**config.mk**
```make
export PLATFORM = ihp-sg13g2
export DESIGN_NAME = keccak_squeeze_buffer
export DESIGN_NICKNAME = d
export VERILOG_FILES = /design/src/rtl/keccak_squeeze_buffer.sv
export SDC_FILE = /design/constraint.sdc
export NUM_CORES = 2
export LEC_CHECK = 0
export BUFFER_PORTS_ARGS = -buffer_cell sg13g2_buf_2
export CELL_PAD_IN_SITES_DETAIL_PLACEMENT = 1
export CELL_PAD_IN_SITES_GLOBAL_PLACEMENT = 2
export CORE_ASPECT_RATIO = 1.25
export CORE_UTILIZATION = 35
export CTS_CLUSTER_SIZE = 4
export DETAILED_ROUTE_END_ITERATION = 12
export MAX_ROUTING_LAYER = Metal4
export PLACE_DENSITY_LB_ADDON = 0.1
export SETUP_SLACK_MARGIN = 0.3
export SLEW_MARGIN = 40
export SYNTH_ARGS = -nofsm -noshare
export SYNTH_HDL_FRONTEND = slang
export SYNTH_SLANG_ARGS = --single-unit
export TNS_END_PERCENT = 30
```
**constraint.sdc**
```tcl
create_clock -name clk -period 2.4 [get_ports clk]
set_input_delay 0.6 -clock clk [delete_from_list [all_inputs] [get_ports clk]]
set_output_delay 0.6 -clock clk [all_outputs]
set_load 0.01 [all_outputs]
```
**src/rtl/keccak_squeeze_buffer.sv**
```systemverilog
// rtl/keccak_squeeze_buffer.sv - parallel-load, word-serial output buffer for the SHAKE squeeze phase
//
// Purpose: takes one rate-sized block of Keccak state in parallel and streams it
// out as W-bit words over a valid/ready handshake. It also tracks the remaining
// output length and zero-masks the final partial word. Empty, last-word and
// last-block status go back to the Keccak FSM.
//
// Ports:
//   clk, rst             clock, synchronous active-high reset
//   len_we               latch output_length_i / mode_i (aborts a held block)
//   output_length_i      requested output length in bits
//   mode_i               0 = SHAKE128 (21-word rate), 1 = SHAKE256 (17-word rate)
//   block_we, block_i    parallel block load; word k = block_i[k*W +: W]
//   ready_i              consumer accepts data_o
//   data_o, valid_o      current output word and its valid
//   last_output_word     current word is the final word of the whole output
//   last_output_block    remaining length fits in one rate block
//   output_buffer_empty  no words pending
//   done_o               one-cycle pulse after the final word is transferred

module keccak_squeeze_buffer #(
    parameter int W          = 64,
    parameter int RATE_WORDS = 21,
    parameter int LEN_W      = 32
) (
    input  logic                    clk,
    input  logic                    rst,
    input  logic                    len_we,
    input  logic [LEN_W-1:0]        output_length_i,
    input  logic                    mode_i,
    input  logic                    block_we,
    input  logic [RATE_WORDS*W-1:0] block_i,
    input  logic                    ready_i,
    output logic [W-1:0]            data_o,
    output logic                    valid_o,
    output logic                    last_output_word,
    output logic                    last_output_block,
    output logic                    output_buffer_empty,
    output logic                    done_o
);

    typedef enum logic {
        EMPTY = 1'b0,
        HOLD  = 1'b1
    } state_t;

    localparam int                SHAKE256_WORDS = 17;
    localparam int                CNT_W          = $clog2(RATE_WORDS + 1);
    localparam logic [LEN_W-1:0]  W_LEN          = LEN_W'(W);

    state_t                  state_q, state_d;
    logic [RATE_WORDS*W-1:0] shreg_q, shreg_d;
    logic [CNT_W-1:0]        word_cnt_q, word_cnt_d;
    logic [LEN_W-1:0]        remaining_q, remaining_d;
    logic                    mode_q, mode_d;
    logic                    done_q, done_d;

    // Length/mode as seen by a block load this cycle: a same-cycle len_we wins.
    logic [LEN_W-1:0] eff_rem;
    logic             eff_mode;
    logic [CNT_W-1:0] eff_rate;
    logic [LEN_W-1:0] words_needed;
    logic [CNT_W-1:0] load_cnt;
    logic [LEN_W-1:0] step;
    logic [LEN_W-1:0] rate_bits;
    logic [W-1:0]     mask;
    logic             xfer;

    always_comb begin
        eff_rem      = len_we ? output_length_i : remaining_q;
        eff_mode     = len_we ? mode_i : mode_q;
        eff_rate     = eff_mode ? CNT_W'(SHAKE256_WORDS) : CNT_W'(RATE_WORDS);
        words_needed = (eff_rem / W_LEN) + (((eff_rem % W_LEN) != '0) ? LEN_W'(1) : '0);
        load_cnt     = (words_needed >= LEN_W'(eff_rate)) ? eff_rate : words_needed[CNT_W-1:0];
        xfer         = (state_q == HOLD) && ready_i;
        // Saturating decrement amount: never step past zero.
        step         = (remaining_q >= W_LEN) ? W_LEN : remaining_q;
    end

    always_comb begin
        state_d     = state_q;
        shreg_d     = shreg_q;
        word_cnt_d  = word_cnt_q;
        remaining_d = remaining_q;
        mode_d      = mode_q;
        done_d      = 1'b0;

        if (len_we) begin
            // New transaction: any held block is dropped.
            remaining_d = output_length_i;
            mode_d      = mode_i;
            state_d     = EMPTY;
            word_cnt_d  = '0;
        end else if (xfer) begin
            shreg_d     = shreg_q >> W;
            word_cnt_d  = word_cnt_q - CNT_W'(1);
            remaining_d = remaining_q - step;
            if (word_cnt_q == CNT_W'(1)) begin
                state_d = EMPTY;
            end
            if ((remaining_q != '0) && (remaining_q <= W_LEN)) begin
                done_d = 1'b1;
            end
        end

        // Loads only into an empty buffer (len_we empties it first); never a
        // same-cycle refill on the final transfer since that cycle is still HOLD.
        if (block_we && ((state_q == EMPTY) || len_we) && (eff_rem != '0)) begin
            shreg_d    = block_i;
            word_cnt_d = load_cnt;
            state_d    = HOLD;
        end
    end

    always_ff @(posedge clk) begin
        if (rst) begin
            state_q     <= EMPTY;
            shreg_q     <= '0;
            word_cnt_q  <= '0;
            remaining_q <= '0;
            mode_q      <= 1'b0;
            done_q      <= 1'b0;
        end else begin
            state_q     <= state_d;
            shreg_q     <= shreg_d;
            word_cnt_q  <= word_cnt_d;
            remaining_q <= remaining_d;
            mode_q      <= mode_d;
            done_q      <= done_d;
        end
    end

    always_comb begin
        rate_bits = mode_q ? LEN_W'(SHAKE256_WORDS * W) : LEN_W'(RATE_WORDS * W);
        // Keep only the bits still owed to the user in the final partial word.
        mask      = (remaining_q >= W_LEN) ? {W{1'b1}} : ~({W{1'b1}} << remaining_q);
    end

    assign valid_o             = (state_q == HOLD);
    assign output_buffer_empty = (state_q == EMPTY);
    assign data_o              = (state_q == HOLD) ? (shreg_q[W-1:0] & mask) : '0;
    assign last_output_word    = (state_q == HOLD) && (remaining_q <= W_LEN);
    assign last_output_block   = (remaining_q <= rate_bits);
    assign done_o              = done_q;

endmodule

```
==> results_dict.tcl <==
set metrics [dict create \
    status "finished, violations left" \
    violations "max-fanout violations, negative setup slack" \
    dr.pass1.iters 6 \
    yosysWarnings 1 \
    yosysSeqAreaShare_pct 56.3 \
    fmax_ghz 0.382 \
    hold_violations 0 \
    vias 64200 \
    tapCellCount 0 \
    drt_first_iter_violations 3999 \
    numCtsBuffers 427 \
    synth_top_area_share_pct 56.3 \
    clkTransAtPathRegs_ps 20 \
    ir_drop_uv 40000 \
    setup_ws_ps -216 \
    finClkSkew_ps 15.7 \
    grt_pass1_wl_um 612000 \
    criticalPathCategory "reg -> out" \
    synthCells 6748 \
    drv_fanout 1 \
    io_pins 1451 \
    drive_above_1_share_pct 24.1 \
    grt_pass1_vias 68500 \
    clk_latency_ps 470 \
    min_path_type "reg -> reg" \
    grt_start_max_net_pins 17 \
    rsz0062_at_grt "true" \
    port_buffers 1450 \
    fin_crit_sh_pct 109 \
    finalWirelength_um 449000 \
    cp-start-kind "register" \
    antenna_found_initial 49 \
    period_needed_ps 2620 \
    worstPathRequired_ps 1800 \
    worst_ep_arrival_time_ps 2020 \
    wl_per_cell_um 41.8 \
    synth_top_area_cell "dfrbpq_1" \
    max-slew-margin-rel_pct 84.1 \
    grt_util_all_layers_pct 19.8 \
    start_util_pct 35.1 \
    maxCapViolCount 0 \
    synth.distinct_cells 36 \
    path_max_fanout 7 \
    ys_ff_latch 1384 \
    dieHeight_um 691 \
    die_width_um 560 \
    root_buffer "buf_16" \
    p_per_area_nw_per_um2 452 \
    finalPower_mw 77.3 \
    core-area_um2 343000 \
    rows 173 \
    htree_levels 6 \
    setup_viol 66 \
    dieArea_um2 387000 \
    crit_path_end_kind "primary output" \
    gp_congestion 0.789 \
    setup_tns_ps -6860 \
    yosys-top-cells-area "dfrbpq_1 (56%), a22oi_1 (11%), a21oi_1 (10%)" \
    route.detailed.drc 0 \
    clock-sinks 1384 \
    num-nets-final 12100 \
    dpl.hpwl_um 381000 \
    fin_util_pct 49.9 \
    viasPerCell 5.97 \
    grt.overflow.total 0 \
    pre_cts_ws_ps -502 \
    slew_viol_final 0 \
    mappedNetlistArea_um2 120000 \
    synthFlopType "dfrbpq_1" \
    cts_tree "built" \
    avgSynthCellArea_um2 17.9 \
    leakagePower_nw 11100 \
    drtAntennaViolNets 0 \
    syn_to_final_growth_pct 42.0 \
    clockBufferDepth 4 \
    tightest_slew_ps 398 \
]
[routing by layer]
metal   GRT usage, %  share of wire [%]  vias up  routed length, um
Metal1             -                  -    32200                  -
Metal2          33.3                 50    30700             224000
Metal5             -                  0        -                  0
Metal3          24.6                 47     1299             213000
Metal4         0.292                2.8        0              12600
[path summary, 6_finish.rpt]
path | startpoint | endpoint | slack [ps] | cells after the start
min reg2reg | shreg_q[1018]$_SDFFE_PP0P_ | shreg_q[1018]$_SDFFE_PP0P_ | 290 | 2
max reg2reg | remaining_q[16]$_SDFFE_PP0P_ | remaining_q[0]$_SDFFE_PP0P_ | -150 | 28
min | shreg_q[1018]$_SDFFE_PP0P_ | shreg_q[1018]$_SDFFE_PP0P_ | 290 | 2
max | remaining_q[9]$_SDFFE_PP0P_ | data_o[54] | -220 | 9
[logic make-up after synthesis]
logic type,Yosys count,share of synthesized area (%)
AO/OA/AOI/OAI,2697,22.5
XOR/XNOR,20,0.241
buffers and inverters,760,8.70
flip-flops,1384,56.3
multiplexers,5,0.0753
other,1,0.00603
AND/OR/NAND/NOR,1881,12.2
[registers in the layout, indices dropped and copies added (netlist names)]
signal	cells
shreg_q	1344
done_o	1
remaining_q	32
mode_q	1
word_cnt_q	5
valid_o	1
[metrics by stage]
| step | cell area, um2 | hold slack (ps) | std cells |
|---|---|---|---|
| final | 171000 | 292 | 10800 |
| after global routing | 171000 | 157 | 10800 |
| after CTS | 169000 | 156 | 10700 |
| after detailed placement | 147000 | 289 | 10200 |
| after global placement | 147000 | 285 | 10100 |
| after floorplan | 131000 | 276 | 8131 |
[cells in the mapped netlist (20+ instances only)]
cell type,instances
o21ai_1,37
nor2_1,111
nor2b_1,20
a22oi_1,1226
buf_1,327
nor4_1,21
nand2_1,1369
buf_4,62
and3_1,31
nand3_1,85
dfrbpq_1,1384
buf_2,87
and2_1,94
a21oi_1,1351
nor3_1,93
buf_8,266
a221oi_1,73
[final cells by class]
cell class | count | area (um2)
sequential | 1384 | 67800
fill | 22700 | 172000
multi-input combinational | 4603 | 42600
tie | 1384 | 10000
inverter | 17 | 94.3
antenna | 47 | 256
clock buffer | 465 | 21100
timing repair buffer | 2852 | 29200
[cell usage in the layout, fill, tap and decap left out, drive strengths merged, types with 4 or more instances in the layout]
master and count:
buf 3317, tiehi 1384, dfrbpq 1384, nand2 1369
a21oi 1352, a22oi 1226, nor2 113, and2 95
nor3 93, nand3 85, a221oi 73, antennanp 47
o21ai 37, and3 31, nor4 25, nor2b 20
inv 17, nand2b 15, xnor2 12, a21o 9
nand4 9, xor2 8, or4 7, or2 7
or3 6, mux2 5, nand3b 4
[worst max-delay path, stage by stage (launching register included)]
cell and delay, ps:
dfrbpq_1 170, or4_1 240, or3_1 160, buf_2 90, nor4_2 160, buf_8 130
nand3_1 190, nand2b_1 180, and3_1 130, buf_2 100
[power by group]
| group | switching, mW | total [mW] | internal [mW] |
|---|---|---|---|
| Sequential | 0.693 | 33.7 | 33.0 |
| Combinational | 2.91 | 5.20 | 2.29 |
| Clock | 10.4 | 38.4 | 28.0 |
[timing repair]
item	CTS	global route
endpoints found under the setup margin	1392	1417
resized for setup	87	207
hold buffers	0	0
setup buffers	61	23
hold endpoints to repair	0	0
pin swaps	67	138
No activity file was read; power rests on OpenSTA's default activity.
